==> src/rtl/fetch_unit_pkg.sv <==
// Shared types and constants for the instruction-fetch stage and its prefetch buffer.
package fetch_unit_pkg;

  typedef enum logic [1:0] {
    ST_REQ     = 2'd0,
    ST_WAIT    = 2'd1,
    ST_DISCARD = 2'd2
  } fetch_state_t;

  localparam logic [31:0] NOP_WORD = 32'h0000_0000;
  localparam logic [31:0] PC_INCR  = 32'd4;

  typedef struct packed {
    logic [31:0] pc;
    logic [31:0] instr;
  } fetch_entry_t;

  // Instruction addresses are word aligned; the two low bits are dropped.
  function automatic logic [31:0] align_pc(input logic [31:0] pc);
    return pc & 32'hFFFF_FFFC;
  endfunction

endpackage

==> src/rtl/fetch_unit_if.sv <==
// Instruction-memory port of the fetch stage.
// Handshake: a request transfers on the edge where req & gnt; addr holds while req=1 and gnt=0.
// Each accepted request is answered by exactly one rvalid pulse carrying rdata, in order, one at a time.
interface fetch_unit_if;
  logic        req;
  logic [31:0] addr;
  logic        gnt;
  logic        rvalid;
  logic [31:0] rdata;

  modport master (output req, output addr, input gnt, input rvalid, input rdata);
  modport slave  (input req, input addr, output gnt, output rvalid, output rdata);
endinterface

==> src/rtl/fetch_unit_buffer.sv <==
// Two-entry FIFO of {pc, instr} sitting between the memory response and the IF/ID register.
module fetch_buffer
  import fetch_unit_pkg::*;
(
  input  logic         clock,
  input  logic         reset_n,
  input  logic         push,
  input  fetch_entry_t push_data,
  input  logic         pop,
  input  logic         clear,
  output fetch_entry_t head,
  output logic [1:0]   count
);

  fetch_entry_t entries [2];
  logic         rd_ptr;
  logic         wr_ptr;

  always_ff @(posedge clock or negedge reset_n) begin
    if (!reset_n) begin
      rd_ptr <= 1'b0;
      wr_ptr <= 1'b0;
      count  <= 2'd0;
    end else if (clear) begin
      rd_ptr <= 1'b0;
      wr_ptr <= 1'b0;
      count  <= 2'd0;
    end else begin
      if (push) wr_ptr <= ~wr_ptr;
      if (pop)  rd_ptr <= ~rd_ptr;
      count <= count + {1'b0, push} - {1'b0, pop};
    end
  end

  always_ff @(posedge clock) begin
    if (push && !clear) entries[wr_ptr] <= push_data;
  end

  assign head = entries[rd_ptr];

  // Requests are only issued below full, so a push can never meet a full buffer.
  assert property (@(posedge clock) disable iff (!reset_n) !(push && !clear && count == 2'd2));

endmodule

==> src/rtl/fetch_unit.sv <==
// Fetch stage: single-outstanding memory fetch, 2-entry prefetch, redirect handling and IF/ID register.
module fetch_unit
  import fetch_unit_pkg::*;
#(
  parameter logic [31:0] RESET_PC  = 32'h0000_0000,
  parameter int          BUF_DEPTH = 2
) (
  input  logic          CLOCK,
  input  logic          RESET,
  input  logic          STALL_IFID_IN,
  input  logic          FLUSH_IFID_IN,
  input  logic          AltPCEnable_IN,
  input  logic [31:0]   AltPC_IN,
  fetch_unit_if.master  imem,
  output logic [31:0]   Instruction_OUT,
  output logic [31:0]   InstructionPC_OUT,
  output logic [31:0]   PCPlus4_OUT,
  output logic          Valid_OUT,
  output fetch_state_t  fsm_state,
  output logic [1:0]    buf_count
);

  localparam logic [1:0] FULL_COUNT = 2'(BUF_DEPTH);

  fetch_state_t state, state_next;
  logic [31:0]  fetch_pc, fetch_pc_next;
  logic [31:0]  inflight_pc, inflight_pc_next;
  logic         req_raw;
  logic         push;
  logic         pop;
  fetch_entry_t head;

  always_ff @(posedge CLOCK or negedge RESET) begin
    if (!RESET) begin
      state       <= ST_REQ;
      fetch_pc    <= RESET_PC;
      inflight_pc <= 32'h0;
    end else begin
      state       <= state_next;
      fetch_pc    <= fetch_pc_next;
      inflight_pc <= inflight_pc_next;
    end
  end

  always_comb begin
    state_next       = state;
    fetch_pc_next    = fetch_pc;
    inflight_pc_next = inflight_pc;
    req_raw          = 1'b0;
    push             = 1'b0;
    case (state)
      ST_REQ: begin
        req_raw = (buf_count < FULL_COUNT);
        if (req_raw && imem.gnt) begin
          inflight_pc_next = fetch_pc;
          fetch_pc_next    = fetch_pc + PC_INCR;
          state_next       = AltPCEnable_IN ? ST_DISCARD : ST_WAIT;
        end
      end
      ST_WAIT: begin
        if (imem.rvalid) begin
          push       = !AltPCEnable_IN;
          state_next = ST_REQ;
        end else if (AltPCEnable_IN) begin
          state_next = ST_DISCARD;
        end
      end
      ST_DISCARD: begin
        if (imem.rvalid) state_next = ST_REQ;
      end
      default: state_next = ST_REQ;
    endcase
    // A redirect wins over the sequential fetch address.
    if (AltPCEnable_IN) fetch_pc_next = align_pc(AltPC_IN);
  end

  assign imem.req  = req_raw & RESET;
  assign imem.addr = fetch_pc;
  assign fsm_state = state;

  assign pop = !FLUSH_IFID_IN && !STALL_IFID_IN && (buf_count != 2'd0);

  fetch_buffer u_buffer (
    .clock     (CLOCK),
    .reset_n   (RESET),
    .push      (push),
    .push_data ('{pc: inflight_pc, instr: imem.rdata}),
    .pop       (pop),
    .clear     (AltPCEnable_IN),
    .head      (head),
    .count     (buf_count)
  );

  // IF/ID follows its own rules on a redirect edge too, so the delay-slot instruction survives.
  always_ff @(posedge CLOCK or negedge RESET) begin
    if (!RESET) begin
      Valid_OUT         <= 1'b0;
      Instruction_OUT   <= NOP_WORD;
      InstructionPC_OUT <= 32'h0;
      PCPlus4_OUT       <= 32'h0;
    end else if (FLUSH_IFID_IN || (!STALL_IFID_IN && buf_count == 2'd0)) begin
      Valid_OUT         <= 1'b0;
      Instruction_OUT   <= NOP_WORD;
      InstructionPC_OUT <= 32'h0;
      PCPlus4_OUT       <= 32'h0;
    end else if (pop) begin
      Valid_OUT         <= 1'b1;
      Instruction_OUT   <= head.instr;
      InstructionPC_OUT <= head.pc;
      PCPlus4_OUT       <= head.pc + PC_INCR;
    end
  end

endmodule

==> src/flat_wrapper.sv <==
// flat-port wrapper written by rule: the top's interface ports become plain ports
module fetch_unit_flat import fetch_unit_pkg::*;
#(
  parameter logic [31:0] RESET_PC  = 32'h0000_0000,
  parameter int          BUF_DEPTH = 2
)
  (CLOCK, RESET, STALL_IFID_IN, FLUSH_IFID_IN, AltPCEnable_IN, AltPC_IN, Instruction_OUT, InstructionPC_OUT, PCPlus4_OUT, Valid_OUT, fsm_state, buf_count, imem_req, imem_addr, imem_gnt, imem_rvalid, imem_rdata);
  fetch_unit_if imem_i ();
  input  logic CLOCK;
  input  logic RESET;
  input  logic STALL_IFID_IN;
  input  logic FLUSH_IFID_IN;
  input  logic AltPCEnable_IN;
  input  logic [31:0] AltPC_IN;
  output logic [31:0] Instruction_OUT;
  output logic [31:0] InstructionPC_OUT;
  output logic [31:0] PCPlus4_OUT;
  output logic Valid_OUT;
  output fetch_state_t fsm_state;
  output logic [1:0] buf_count;
  output wire logic [$bits(imem_i.req)-1:0] imem_req;
  output wire logic [$bits(imem_i.addr)-1:0] imem_addr;
  input wire logic [$bits(imem_i.gnt)-1:0] imem_gnt;
  input wire logic [$bits(imem_i.rvalid)-1:0] imem_rvalid;
  input wire logic [$bits(imem_i.rdata)-1:0] imem_rdata;
  assign imem_req = imem_i.req;
  assign imem_addr = imem_i.addr;
  assign imem_i.gnt = imem_gnt;
  assign imem_i.rvalid = imem_rvalid;
  assign imem_i.rdata = imem_rdata;
  fetch_unit #(.RESET_PC(RESET_PC), .BUF_DEPTH(BUF_DEPTH)) u_core (.CLOCK(CLOCK), .RESET(RESET), .STALL_IFID_IN(STALL_IFID_IN), .FLUSH_IFID_IN(FLUSH_IFID_IN), .AltPCEnable_IN(AltPCEnable_IN), .AltPC_IN(AltPC_IN), .imem(imem_i), .Instruction_OUT(Instruction_OUT), .InstructionPC_OUT(InstructionPC_OUT), .PCPlus4_OUT(PCPlus4_OUT), .Valid_OUT(Valid_OUT), .fsm_state(fsm_state), .buf_count(buf_count));
endmodule
==> config.mk <==
export PLATFORM = asap7
export DESIGN_NAME = fetch_unit_flat
export DESIGN_NICKNAME = d
export VERILOG_FILES = /design/src/rtl/fetch_unit_pkg.sv /design/src/rtl/fetch_unit_if.sv /design/src/rtl/fetch_unit_buffer.sv /design/src/rtl/fetch_unit.sv /design/src/flat_wrapper.sv
export SDC_FILE = /design/constraint.sdc
export NUM_CORES = 1
export LEC_CHECK = 0
export ABC_AREA = 1
export BUFFER_PORTS_ARGS = -buffer_cell BUFx3_ASAP7_75t_R
export CAP_MARGIN = 20
export CORE_ASPECT_RATIO = 1.4
export CORE_MARGIN = 1
export CORE_UTILIZATION = 26
export CORNER = WC
export CTS_BUF_LIST = BUFx4_ASAP7_75t_R
export CTS_CLUSTER_SIZE = 28
export DETAILED_ROUTE_END_ITERATION = 16
export GPL_ROUTABILITY_DRIVEN = 0
export PLACE_DENSITY_LB_ADDON = 0.1
export RECOVER_POWER = 50
export SETUP_SLACK_MARGIN = 20.0
export SLEW_MARGIN = 15
export SYNTH_ARGS = -nofsm -noshare
export SYNTH_HDL_FRONTEND = slang
export SYNTH_SLANG_ARGS = --single-unit
==> constraint.sdc <==
# times in ps, capacitances in fF
create_clock -name CLOCK -period 720 [get_ports CLOCK]
set_input_delay 144 -clock CLOCK [delete_from_list [all_inputs] [get_ports CLOCK]]
set_output_delay 144 -clock CLOCK [all_outputs]
set_load 3 [all_outputs]
==> asap7_excerpts/config.mk <==
# Excerpt of asap7/config.mk
# A value set with ?= is a default, which the design's own settings replace.
export DONT_USE_CELLS          = *x1p*_ASAP7* *xp*_ASAP7*
export DONT_USE_CELLS          += SDF* ICG*
export IO_PLACER_H             ?= M4
export IO_PLACER_V             ?= M5
export PLACE_DENSITY ?= 0.60
export MIN_ROUTING_LAYER       ?= M2
export MIN_CLK_ROUTING_LAYER   ?= M4
export MAX_ROUTING_LAYER       ?= M7
==> asap7_excerpts/tech.lef <==
# Excerpt of asap7/lef/asap7_tech_1x_201209.lef
LAYER M2
  TYPE ROUTING ;
  DIRECTION HORIZONTAL ;
  WIDTH 0.018 ;
  PITCH 0.045 0.036 ;
END M2
LAYER M3
  TYPE ROUTING ;
  DIRECTION VERTICAL ;
  PITCH 0.036 ;
  WIDTH 0.018 ;
END M3
LAYER M4
  TYPE ROUTING ;
  DIRECTION HORIZONTAL ;
  PITCH 0.048 ;
  WIDTH 0.024 ;
END M4
LAYER M5
  TYPE ROUTING ;
  DIRECTION VERTICAL ;
  PITCH 0.048 ;
  WIDTH 0.024 ;
END M5
LAYER M6
  TYPE ROUTING ;
  DIRECTION HORIZONTAL ;
  PITCH 0.064 ;
  WIDTH 0.032 ;
END M6
LAYER M7
  TYPE ROUTING ;
  DIRECTION VERTICAL ;
  PITCH 0.064 ;
  WIDTH 0.032 ;
  TYPE ROUTING ;
  DIRECTION VERTICAL ;
END M7
# Excerpt of asap7/lef/asap7sc7p5t_28_R_1x_220121a.lef
SITE asap7sc7p5t
  CLASS CORE ;
  SIZE 0.054 BY 0.270 ;
END asap7sc7p5t
==> asap7_excerpts/setRC.tcl <==
# Excerpt of asap7/setRC.tcl
# kohm/um and fF/um, for estimates until the routed wires are extracted.
set_layer_rc -layer M2 -resistance 4.62311E-02 -capacitance 1.84542E-01
set_layer_rc -layer M3 -resistance 3.63251E-02 -capacitance 1.53955E-01
set_layer_rc -layer M4 -resistance 2.03083E-02 -capacitance 1.89434E-01
set_layer_rc -layer M5 -resistance 1.93005E-02 -capacitance 1.71593E-01
set_layer_rc -layer M6 -resistance 1.18619E-02 -capacitance 1.76146E-01
set_layer_rc -layer M7 -resistance 1.25311E-02 -capacitance 1.47030E-01
set_wire_rc -signal -resistance 3.23151E-02 -capacitance 1.73323E-01
set_wire_rc -clock -resistance 5.13971E-02 -capacitance 1.44549E-01
==> asap7_excerpts/cells.lib <==
/* Excerpt of the cell library that the flow read, with its values unchanged. It holds, for a
   selection of cell families, the type with the most total area after synthesis of run 1. Some
   cells of the worst setup path after layout of run 1 are included. Delay tables are given for some
   arcs of that path. The other tables are samples, cut to their first index points. Units and
   nominal conditions, the same in each file, are given once. Everything else is left out. */
/* asap7/lib/NLDM/asap7sc7p5t_AO_RVT_SS_nldm_211120.lib.gz */
library (asap7sc7p5t_AO_RVT_SS_nldm_211120) {
  delay_model : table_lookup;
  capacitive_load_unit (1,ff);
  leakage_power_unit : "1pW";
  time_unit : "1ps";
  voltage_unit : "1V";
  input_threshold_pct_fall : 50;
  input_threshold_pct_rise : 50;
  nom_temperature : 100;
  nom_voltage : 0.63;
  output_threshold_pct_fall : 50;
  output_threshold_pct_rise : 50;
  slew_lower_threshold_pct_fall : 10;
  slew_lower_threshold_pct_rise : 10;
  slew_upper_threshold_pct_fall : 90;
  slew_upper_threshold_pct_rise : 90;
  operating_conditions (PVT_0P63V_100C) {
    process : 1;
    temperature : 100;
    voltage : 0.63;
  }
  cell (AO21x1_ASAP7_75t_R) {
    area : 0.08748;
    leakage_power () {
      value : 1595.57;
    }
    pin (Y) {
      direction : output;
      function : "(A1 * A2) + (B)";
      max_capacitance : 46.08;
    }
    pin (A1) {
      direction : input;
      capacitance : 0.514506;
    }
    pin (A2) {
      direction : input;
      capacitance : 0.528252;
    }
    pin (B) {
      direction : input;
      capacitance : 0.529141;
    }
  }
}
/* asap7/lib/NLDM/asap7sc7p5t_INVBUF_RVT_SS_nldm_220122.lib.gz */
library (asap7sc7p5t_INVBUF_RVT_SS_nldm_211120) {
  cell (INVx1_ASAP7_75t_R) {
    area : 0.04374;
    leakage_power () {
      value : 707.158;
    }
    pin (Y) {
      direction : output;
      function : "!A";
      max_capacitance : 46.08;
    }
    pin (A) {
      direction : input;
      capacitance : 0.578766;
    }
  }
}
/* asap7/lib/NLDM/asap7sc7p5t_SEQ_RVT_SS_nldm_220123.lib */
library (asap7sc7p5t_SEQ_RVT_SS_nldm_220123) {
  lu_table_template (delay_template_7x7) {
    variable_1 : input_net_transition;
    variable_2 : total_output_net_capacitance;
  }
  power_lut_template (passive_power_template_7x1) {
    variable_1 : input_transition_time;
  }
  cell (DFFASRHQNx1_ASAP7_75t_R) {
    area : 0.37908;
    leakage_power () {
      value : 4004.39;
    }
    pin (QN) {
      direction : output;
      function : "IQN";
      max_capacitance : 46.08;
      timing () {
        related_pin : "CLK";
        timing_sense : non_unate;
        timing_type : rising_edge;
        cell_fall (delay_template_7x7) {
          index_1 ("5, 10, 20, 40, 80, 160, 320");
          index_2 ("0.72, 1.44, 2.88, 5.76, 11.52, 23.04, 46.08");
          values ( \
            "80.3453, 89.6984, 103.894, 124.444, 157.11, 215.258, 327.35", \
            "82.1774, 91.5516, 105.75, 126.286, 158.988, 217.08, 329.112", \
            "85.879, 95.2297, 109.433, 129.978, 162.66, 220.817, 332.963", \
            "92.7843, 102.134, 116.347, 136.878, 169.595, 227.733, 339.94", \
            "103.8, 113.186, 127.4, 147.952, 180.674, 238.76, 350.848", \
            "119.48, 128.851, 143.06, 163.615, 196.357, 254.443, 366.515", \
            "141.763, 151.05, 165.217, 185.76, 218.484, 276.574, 388.898" \
          );
        }
      }
    }
    pin (CLK) {
      direction : input;
      capacitance : 0.433982;
      internal_power () {
        when : "(!D * !RESETN * !SETN * !QN)";
        rise_power (passive_power_template_7x1) {
          index_1 ("5, 10");
          values ( \
            "0.212268, 0.210696" \
          );
        }
      }
    }
    pin (D) {
      direction : input;
      capacitance : 0.527811;
    }
    pin (RESETN) {
      direction : input;
      capacitance : 0.704025;
    }
    pin (SETN) {
      direction : input;
      capacitance : 1.02641;
    }
    ff (IQN,IQNN) {
      clear : "!SETN";
      clocked_on : "CLK";
      next_state : "!D";
      preset : "!RESETN";
    }
  }
}
/* asap7/lib/NLDM/asap7sc7p5t_SIMPLE_RVT_SS_nldm_211120.lib.gz */
library (asap7sc7p5t_SIMPLE_RVT_SS_nldm_211120) {
  lu_table_template (delay_template_7x7_x1) {
    variable_1 : input_net_transition;
    variable_2 : total_output_net_capacitance;
  }
  cell (NAND2x1_ASAP7_75t_R) {
    area : 0.08748;
    leakage_power () {
      value : 1019.9;
    }
    pin (Y) {
      direction : output;
      function : "(!A) + (!B)";
      max_capacitance : 46.08;
    }
    pin (A) {
      direction : input;
      capacitance : 0.924899;
    }
    pin (B) {
      direction : input;
      capacitance : 0.924444;
    }
  }
  cell (NOR2x1_ASAP7_75t_R) {
    area : 0.08748;
    leakage_power () {
      value : 1352.53;
    }
    pin (Y) {
      direction : output;
      function : "(!A * !B)";
      max_capacitance : 46.08;
      timing () {
        related_pin : "B";
        timing_sense : negative_unate;
        timing_type : combinational;
        cell_fall (delay_template_7x7_x1) {
          index_1 ("5, 10, 20, 40, 80, 160, 320");
          index_2 ("0.72, 1.44, 2.88, 5.76, 11.52, 23.04, 46.08");
          values ( \
            "10.1934, 13.9223, 20.9734, 34.9962, 62.8774, 118.555, 229.875", \
            "11.8605, 15.5936, 22.746, 36.7519, 64.6009, 120.45, 231.687", \
            "15.4593, 19.281, 26.4083, 40.5106, 68.3756, 124.102, 235.211", \
            "20.5977, 25.8017, 33.9297, 48.0459, 75.9674, 131.651, 242.712", \
            "27.8939, 35.2207, 46.3748, 63.4005, 91.3216, 146.939, 257.706", \
            "38.4387, 48.4326, 64.1508, 87.6635, 122.453, 178.686, 287.481", \
            "53.7454, 67.3051, 89.0294, 120.683, 169.392, 239.551, 352.34" \
          );
        }
      }
    }
    pin (A) {
      direction : input;
      capacitance : 0.940205;
    }
    pin (B) {
      direction : input;
      capacitance : 0.955654;
    }
  }
}
Word level (Yosys, flattened, before mapping):

Memories as Yosys holds them, arrays and structs flattened.
Cells that the tools add are included.

* output and inout bits: 134
* memories kept: 1
* RAM bits: 128
* bits of input ports: 71
* logic and storage cells: 71
* bits in registers: 167
* bits in read-only memories: 0
* bits in latches: 0

* $lt $le $gt $ge: 1
* divide/modulo/power cells: 0
* muxes and demuxes: 27
* $add $sub $neg: 4
* reduce and logical (&&, ||, !) cells: 20
* $mul: 0
* shift-type cells: 0
* equal/unequal tests: 5
* bitwise gates (word level): 3

Memories
* u_core.u_buffer.entries: depth 2, bits a word 64, rd ports 1, clocked after Yosys merged registers in 0, write ports 1, line fetch_unit_buffer.sv:15 `fetch_entry_t entries [2];`

Operator list (number)
* $mux W32: 9
* $add A32 B3 Y32 const B: 2
* $mux W2: 6
* $reduce_bool A2 Y1: 6
* $mux W1: 11
* $pmux W2 S3: 1
* $logic_and A1 B1 Y1: 5
* $logic_not A2 Y1: 2
* $reduce_and A2 Y1: 2
* $logic_not A1 Y1: 3
* $ne A3 B3 Y1 const B: 1
* $reduce_and A3 Y1: 1
* $add A2 B1 Y2: 1
* $eq A2 B1 Y1 const B: 1
* $eq A2 B2 Y1 const B: 1
* $lt A2 B2 Y1 const B: 1
* $ne A2 B1 Y1 const B: 1
* $ne A2 B2 Y1 const B: 1
* $not A1 Y1: 2
* $sub A2 B1 Y2: 1
* $and A1 B1 Y1: 1
* $logic_or A1 B1 Y1: 1

Logic depth before layout (Yosys ltp):

Gate-level depths: netlist of run 1.

* word-level depth: 6
* depth in mapped cells: 14
* depth with buffers taken out: 12

Hierarchy:

Synthesis of run 1 repeated with hierarchy kept, for this count alone.

* cells, all modules: 1551
* area, all modules: 216.178 um^2

Modules (own cells, without submodules)
* fetch_unit: cells each 966, times used 1, area each 130.739 um^2, sequential area each 59.516 um^2
* fetch_buffer: cells each 585, times used 1, area each 85.439 um^2, sequential area each 38.841 um^2

Worst setup path after synthesis of run 1:

Ideal clock, no wire load.

* path kind: reg-to-reg
* start point: register u_core.u_buffer.rd_ptr
* end point: register u_core.PCPlus4_OUT[30]
* path buffers: 2
* setup time: 35.7 ps
* cell stages (with the launch flop): 12
* slack: 246.0 ps
* required time: 684.3 ps
* clock period less this slack: 474.0 ps
* arrival time: 438.3 ps
* cells stage by stage: DFFASRHQNx1 BUFx6f BUFx12f OAI21x1 NOR2x2 NAND2x2 NOR2x2 NAND2x2 INVx5 NAND2x1 AOI21x1 NAND2x2

* longest elaborated chain between the ends: 4

RTL lines
* start, declared: line fetch_unit_buffer.sv:16 `logic rd_ptr;`
* start signal, assigned: line fetch_unit_buffer.sv:30 `if (pop) rd_ptr <= ~rd_ptr;`
* $mem_v2 Z2 W64
* $add A32 B3 Y32: line fetch_unit.sv:110 `PCPlus4_OUT <= head.pc + PC_INCR;`
* $mux W32: line fetch_unit.sv:106 `end else if (pop) begin`
* $mux W32: line fetch_unit.sv:101 `end else if (FLUSH_IFID_IN || (!STALL_IFID_IN && buf_count == 2'd0)) begin`
* end signal, assigned: line fetch_unit.sv:110
* end, declared: line fetch_unit.sv:17 `output logic [31:0] PCPlus4_OUT,`

No other way between the ends. The select of a mux whose other input is x is not followed.
A chain may end at the register's enable or synchronous reset.

Worst setup path in the final report of run 1:

* start point: register u_core.state[0], in the netlist u_core.fsm_state[0]
* end point: memory u_core.u_buffer.entries[0][58] in the netlist's numbering

* longest elaborated chain between the ends: 5

RTL lines
* start, declared: line fetch_unit.sv:25 `fetch_state_t state, state_next;`
* start signal, assigned: line fetch_unit.sv:39 `state <= state_next;`
* $eq A2 B1 Y1: line fetch_unit.sv:51 `case (state)`
* $mux W1: line fetch_unit.sv:51
* $logic_and A1 B1 Y1: line fetch_unit_buffer.sv:36 `if (push && !clear) entries[wr_ptr] <= push_data;`
* $mux W1: line fetch_unit_buffer.sv:36
* $mux W1 (not written as such): line fetch_unit_buffer.sv:36
* end, declared: line fetch_unit_buffer.sv:15

No other way between the ends.

Cells and area after synthesis of run 1, for the excerpt's cell types:

Instances and area
* DFFASRHQNx1: number 159, area 60.274 um^2
* NOR2x1: number 276, area 24.144 um^2
* AO21x1: number 227, area 19.858 um^2
* NAND2x1: number 128, area 11.197 um^2
* INVx1: number 246, area 10.760 um^2
* other types (29): number 588, area 85.001 um^2
* all cells: number 1624, area 211.235 um^2

Worst setup path after layout of run 1, arc by arc:

With extracted wires. A load is pins plus wire; the timer also models wire resistance, so a delay can differ from the table's value at that load.

* path kind: reg-to-reg
* clock arrival at the launching flip-flop: 151.3 ps

Arc by arc
* DFFASRHQNx1: arc CLK -> QN, transitions rise -> fall, wire delay to the input 0.0 ps, slew at the input 27.4 ps, load 3.26 fF, cell delay 114.4 ps
* INVx1: arc A -> Y, transitions fall -> rise, wire delay to the input 0.6 ps, slew at the input 64.7 ps, load 2.08 fF, cell delay 38.0 ps
* AND3x1: arc A -> Y, transitions rise -> rise, wire delay to the input 0.1 ps, slew at the input 46.9 ps, load 4.80 fF, cell delay 71.8 ps
* AND3x1: arc A -> Y, transitions rise -> rise, wire delay to the input 1.8 ps, slew at the input 80.2 ps, load 2.35 fF, cell delay 63.9 ps
* BUFx2: arc A -> Y, transitions rise -> rise, wire delay to the input 0.1 ps, slew at the input 45.0 ps, load 52.90 fF, cell delay 184.1 ps
* NOR2x1: arc B -> Y, transitions rise -> fall, wire delay to the input 36.7 ps, slew at the input 431.4 ps, load 0.87 fF, cell delay 67.7 ps
* AO21x1: arc B -> Y, transitions fall -> fall, wire delay to the input 0.1 ps, slew at the input 77.0 ps, load 0.58 fF, cell delay 44.9 ps

* arrival time: 775.5 ps
* required time: 861.1 ps
* slack: 85.6 ps

==> impl_metrics.yaml, run 1 <==
place:
  placedCellCount: 2107
  place_ws_ps: 135.7
  io_buffers: 196
  hpwl_um: 3505
synthesis:
  synth.distinct_cells: 34
  ys_warn_count: 1
  yosysTopAreaCell: "DFFASRHQNx1"
  ys_seq_area_share_pct: 45.65
  synth.cell_area_sq_um: 211.2
  ys_ff_latch: 283
  synth_area_leaders: "DFFASRHQNx1 29%, DFFHQNx1 17%, NOR2x1 11%, AO21x1 9.4%, NAND2x1 5.3%"
  yosys.area.top_type_share_pct: 28.53
  syn_area_per_cell_sq_um: 0.1301
  synthCells: 1624
sta:
  worst_pin_slew_ps: 582.3
  hold_violations: 0
  finClkSkew_ps: 12.60
  max_freq_mhz: 1576
  setup_violations: 0
  setup_slack_ps: 85.57
  period_needed_ps: 634.4
  maxSlewViolCount: 197
  rsz0062_at_grt: "no"
  period_share_pct: 88.12
  tns_ps: 0
  relSlewSlack_pct: -81.97
worst_setup_path:
  crit_arrival_ps: 776
  critPathLaunchType: "register"
  required_ps: 861
  path_max_fanout: 58
  path_class: "reg -> reg"
  endpoint_kind: "register"
drt:
  drtIter0Drc: 208
  drcViolationCount: 0
  postRouteAntennaNets: 0
  num_vias: 13990
  vias_per_cell: 6.225
  dr.pass1.iters: 3
  wl_per_cell_um: 2.228
  wl_um: 5007
power:
  p_leak_uw: 2.577
  ir_worst_vdd_mv: 1.014
  power_density_nw_per_um2: 5350
cells_and_area:
  fin_nets: 2025
  syn_to_final_growth_pct: 15.78
  drive_above_1_share_pct: 23.51
  final_common_cell: "NOR2x1"
  layout.cells.non_filler: 2247
  diodes: 0
  mostFrequentLayoutCells: "277 x NOR2x1, 245 x INVx1, 227 x AO21x1"
floorplanning:
  die_area_sq_um: 932.0
  fp.dieH_um: 35.73
  die_x_um: 26.09
  fp-row-count: 124
  start_util_pct: 26.26
  coreArea_sq_um: 804.5
  num_io_pins: 205
clocking:
  post_cts_resized: 0
  path_clk_slew_ps: 27
  cts-htree-levels: 2
  cts_buffers: 53
  clock_latency_ps: 154
  clock_sinks: 283
  cts-root-buf: "BUFx4"
  clockBufferDepth: 3
  tritoncts: "built"
grt:
  grt_overflow: 0
  grt_pass1_vias: 13330
  grt_usage_pct: 6.469
  grt_max_degree: 82
  grt_pass1_wl_um: 7551
status:
  violations: "max-slew violations"
  status: "finished with violations"
run:
  drv_cap: 0
hold_path:
  min_path_type: "in -> reg"
[registers in the layout (all words and copies together) (netlist names)]
name                      count
u_core.InstructionPC_OUT     30
u_core.Instruction_OUT       32
u_core.PCPlus4_OUT           30
u_core.Valid_OUT              1
u_core.fsm_state              2
u_core.imem.addr             30
u_core.inflight_pc           30
u_core.u_buffer.count         2
u_core.u_buffer.entries     124
u_core.u_buffer.rd_ptr        1
u_core.u_buffer.wr_ptr        1
[cells in the mapped netlist, drive strengths merged]
cell,instances
AND2,44
AND3,34
AND4,2
AO21,227
AO22,18
AO221,2
AO32,57
AOI21,11
AOI22,11
BUF,146
DFFASRHQN,159
DFFHQN,124
INV,251
NAND2,144
NAND3,7
NOR2,285
NOR3,2
OA21,9
OAI21,50
OAI22,5
OR2,9
OR3,4
OR4,1
TIEHI,1
TIELO,1
XOR2,20
[cell families after synthesis]
kind of cell	after synthesis	synth area share, %
other cells	2	0.04141
compound gates	390	18.71
xor+xnor	20	1.518
buf+inv	397	10.96
flops	283	45.65
simple gates	532	23.12
[routing by layer]
layer	global-route usage, %	vias up	share of wire (%)	routed length (um)
M4	2.150	162	7.2	362
M6	0	0	0	0
M2	15.15	7704	43	2154
M3	12.59	516	46	2309
M7	0	-	0	0
M1	-	5605	-	-
M5	1.783	0	3.6	181
[layout make-up]
cell class / instances / area, sq um
Sequential cell: 283 / 96.43
Multi-Input combinational cell: 942 / 91.45
Inverter: 251 / 11.11
Timing Repair Buffer: 258 / 21.42
Tie cell: 165 / 7.217
Clock buffer: 86 / 8.777
Clock inverter: 14 / 0.9331
Fill cell: 3890 / 560.0
Tap cell: 248 / 7.232
[per-stage QoR]
stage | cell area (sq um) | total power [uW] | hold slack, ps | utilization [%]
after floorplan | 218.4 | 929.4 | 79.02 | -
after detailed placement | 233.0 | 1008 | 83.39 | 28.96
final | 244.6 | 1308 | 23.45 | 30.40
after CTS | 243.2 | 1326 | 0.4320 | 30.23
after global placement | 233.0 | 1005 | 82.80 | 28.96
after global routing | 244.6 | 1374 | 0.1764 | 30.40
[worst max-delay path: stages, from the launching register on]
cell and delay (ps):
DFFASRHQNx1 114, INVx1 38, AND3x1 72, AND3x1 64, BUFx2 184, NOR2x1 68
AO21x1 45
[timing repair]
action                    4_1_cts  5_1_grt
setup buffers                   0        0
hold buffers                    7       33
hold endpoints to repair       33       70
[final timing paths]
kind	startpoint	end	slack (ps)	cells past startpoint
max reg2reg	u_core.fsm_state[0]$_DFFE_PN0P_	u_core.u_buffer.entries[0][58]$_DFFE_PP_	86	6
max in group asynchronous	RESET	u_core.Instruction_OUT[10]$_DFFE_PN0P_	254	4
max	u_core.fsm_state[0]$_DFFE_PN0P_	u_core.u_buffer.entries[0][58]$_DFFE_PP_	86	6
min	imem_rdata[16]	u_core.u_buffer.entries[0][16]$_DFFE_PP_	23	2
min in group asynchronous	RESET	u_core.imem.addr[15]$_DFFE_PN0P_	78	3
min reg2reg	u_core.InstructionPC_OUT[21]$_DFFE_PN0P_	u_core.InstructionPC_OUT[21]$_DFFE_PN0P_	82	1
[power breakdown]
group          internal (uW)  switching [uW]  leakage (uW)  total [uW]
Clock                    170             143         0.155         314
Combinational            205             240          1.71         447
Sequential               473            73.8         0.716         548
Total                    849             457          2.58        1310
Power figures use the tool's default switching activity.
==> run 2: changes to the inputs <==
- BUFFER_PORTS_ARGS: -buffer_cell BUFx3_ASAP7_75t_R -> -buffer_cell BUFx2_ASAP7_75t_R
- CTS_BUF_LIST: BUFx4_ASAP7_75t_R -> BUFx4_ASAP7_75t_R BUFx8_ASAP7_75t_R
- HOLD_SLACK_MARGIN: unset -> 15.0
==> run 2 against run 1 <==
  * The run still ends with max-slew violations unresolved
  * Total power up 1.1%
  * Routed wire length down 0.18%
  * Via count down 2.3%
  * Maximum frequency up 0.89%
  * Sequential power about the same
  * Utilization down 0.50 points
  * Clock power up 6.4%
  * Global-route usage about the same
  * Design area down 1.6%
  * Register-to-register slack better by 6 ps
  * Flip-flop and latch count unchanged
  * First-iteration DRC count up 24%
  * Critical endpoint is now u_core.imem.addr[9]$_DFFE_PN0P_
==> impl_metrics.yaml, run 2 (synthesized netlist as in run 1, its figures left out) <==
status:
  status: "finished with violations"
  violations: "max-slew violations"
cells_and_area:
  syn_to_final_growth_pct: 13.89
  largest_registers: "u_core.u_buffer.entries x124, u_core.Instruction_OUT x32"
  mostFrequentLayoutCells: "276 x NOR2x1, 245 x INVx1, 227 x AO21x1"
  top_register: "u_core.u_buffer.entries"
  final_common_cell: "NOR2x1"
  fillers: 3870
  drive_above_1_share_pct: 21.13
  diodes: 0
  fin_nets: 1977
  largest_reg_flops: 124
grt:
  m3_usage_pct: 12.25
  grt_overflow: 0
  grt_usage_pct: 6.456
  grt_pass1_wl_um: 7512
  m2_usage_pct: 15.46
  m4_usage_pct: 1.967
  grt_max_degree: 82
  top_usage_layer: "M2"
  grt_pass1_vias: 12960
drt:
  vias_per_cell: 6.256
  wl_um: 4998
  dr.pass1.iters: 4
  drtIter0Drc: 257
  drcViolationCount: 0
  postRouteAntennaNets: 0
  wl_per_cell_um: 2.288
  num_vias: 13660
power:
  p_sw_share_pct: 34.32
  ir_worst_vdd_mv: 1.111
  internal_power_uw: 866.2
  p_leak_uw: 2.485
  clockPowerShare_pct: 25.3
  p_seq_share_pct: 41.6
  combPwrFrac_pct: 33.1
  power_density_nw_per_um2: 5498
  power.switching_uw: 453.9
place:
  io_buffers: 196
  place_ws_ps: 126.4
  hpwl_um: 3511
clocking:
  cts-htree-levels: 2
  post_cts_resized: 0
  clockBufferDepth: 3
  tritoncts: "built"
  cts_buffers: 38
  clock_latency_ps: 122
  cts-root-buf: "BUFx8"
  clock_sinks: 283
  postCtsSetupBuffers: 0
  path_clk_slew_ps: 22
  ctsHoldBuffers: 0
sta:
  tns_ps: 0
  period_share_pct: 87.34
  rsz0062_at_grt: "no"
  hold_violations: 0
  relSlewSlack_pct: -50.94
  worst_pin_slew_ps: 483.0
  finClkSkew_ps: 8.496
  holdWs_ps: 48.47
  period_needed_ps: 628.8
  max_freq_mhz: 1590
  setup_slack_ps: 91.18
  maxSlewViolCount: 173
  setup_violations: 0
worst_setup_path:
  crit_arrival_ps: 720
  required_ps: 811
  cpPeakStageDelay_ps: 198
  endpoint_kind: "register"
  path_max_fanout: 60
  critPathLaunchType: "register"
  slowest_stage: "BUFx2"
  path_class: "reg -> reg"
  crit_top_cell: "NAND2x1"
  path_cells: "AND4x1 > BUFx2 > NAND2x1 > XOR2x2 > NAND2x1 > OA21x2"
floorplanning:
  die_area_sq_um: 932.0
  start_util_pct: 26.26
  coreArea_sq_um: 804.5
  die_x_um: 26.09
  fp-row-count: 124
  num_io_pins: 205
  fp.dieH_um: 35.73
run:
  drv_cap: 0
hold_path:
  min_path_type: "in -> reg"
run 2: cell types whose count changed in the layout (fill, tap and decap cells not counted), sizes merged:
cell,before,now
BUF,344,283
INV,265,263
run 2: per-stage QoR:
step                util, %  total power, uW  cells  cell area, sq um
floorplan                 -            929.4   1787             218.4
global placement      28.67            997.6   2112             230.6
detailed placement    28.67             1001   2112             230.6
CTS                   29.91             1338   2182             240.6
global route          29.90             1386   2184             240.6
finish                29.90             1323   2184             240.6
run 2: area by class of cell:
| class | count | area, sq um | area share, % |
|---|---|---|---|
| sequential | 283 | 96.43 | 40.08 |
| multi-input combinational | 942 | 91.56 | 38.06 |
| timing repair buffer | 225 | 17.00 | 7.067 |
| inverter | 251 | 11.11 | 4.618 |
| clock buffer | 58 | 9.200 | 3.824 |
| tap | 248 | 7.232 | 3.006 |
| tie | 165 | 7.217 | 3.000 |
| clock inverter | 12 | 0.8165 | 0.3394 |
run 2: layer usage:
metal,vias up,routed length [um]
M1,5495,-
M2,7560,2182
M3,480,2255
M4,128,340
M5,0,220
M6,0,0
M7,-,0
run 2: power by group through the flow:
stage	clock network [uW]	registers [uW]	logic [uW]
after CTS	345	551	442
after global routing	359	558	470
final	334	550	438
after detailed placement	0	560	441
after floorplan	0	551	378
after global placement	0	559	438
run 2: path summary, 6_finish.rpt:
kind	start	endpoint	slack (ps)	cells past startpoint
worst max-delay path	u_core.u_buffer.count[1]$_DFF_PN0_	u_core.imem.addr[9]$_DFFE_PN0P_	91	6
worst min-delay path	AltPC_IN[24]	u_core.imem.addr[24]$_DFFE_PN0P_	48	3
worst max register to register	u_core.u_buffer.count[1]$_DFF_PN0_	u_core.imem.addr[9]$_DFFE_PN0P_	91	6
worst min register to register	u_core.InstructionPC_OUT[21]$_DFFE_PN0P_	u_core.InstructionPC_OUT[21]$_DFFE_PN0P_	82	1
max in group asynchronous	RESET	u_core.InstructionPC_OUT[7]$_DFFE_PN0P_	227	3
min in group asynchronous	RESET	u_core.imem.addr[15]$_DFFE_PN0P_	78	1
run 2: worst max-delay path, delay by kind of cell (launching register included):
kind,cells,cell delay [ps]
buffers and inverters,1,198
flip-flops,1,121
AO/OA/AOI/OAI,1,34
AND/OR/NAND/NOR,3,170
XOR/XNOR,1,59
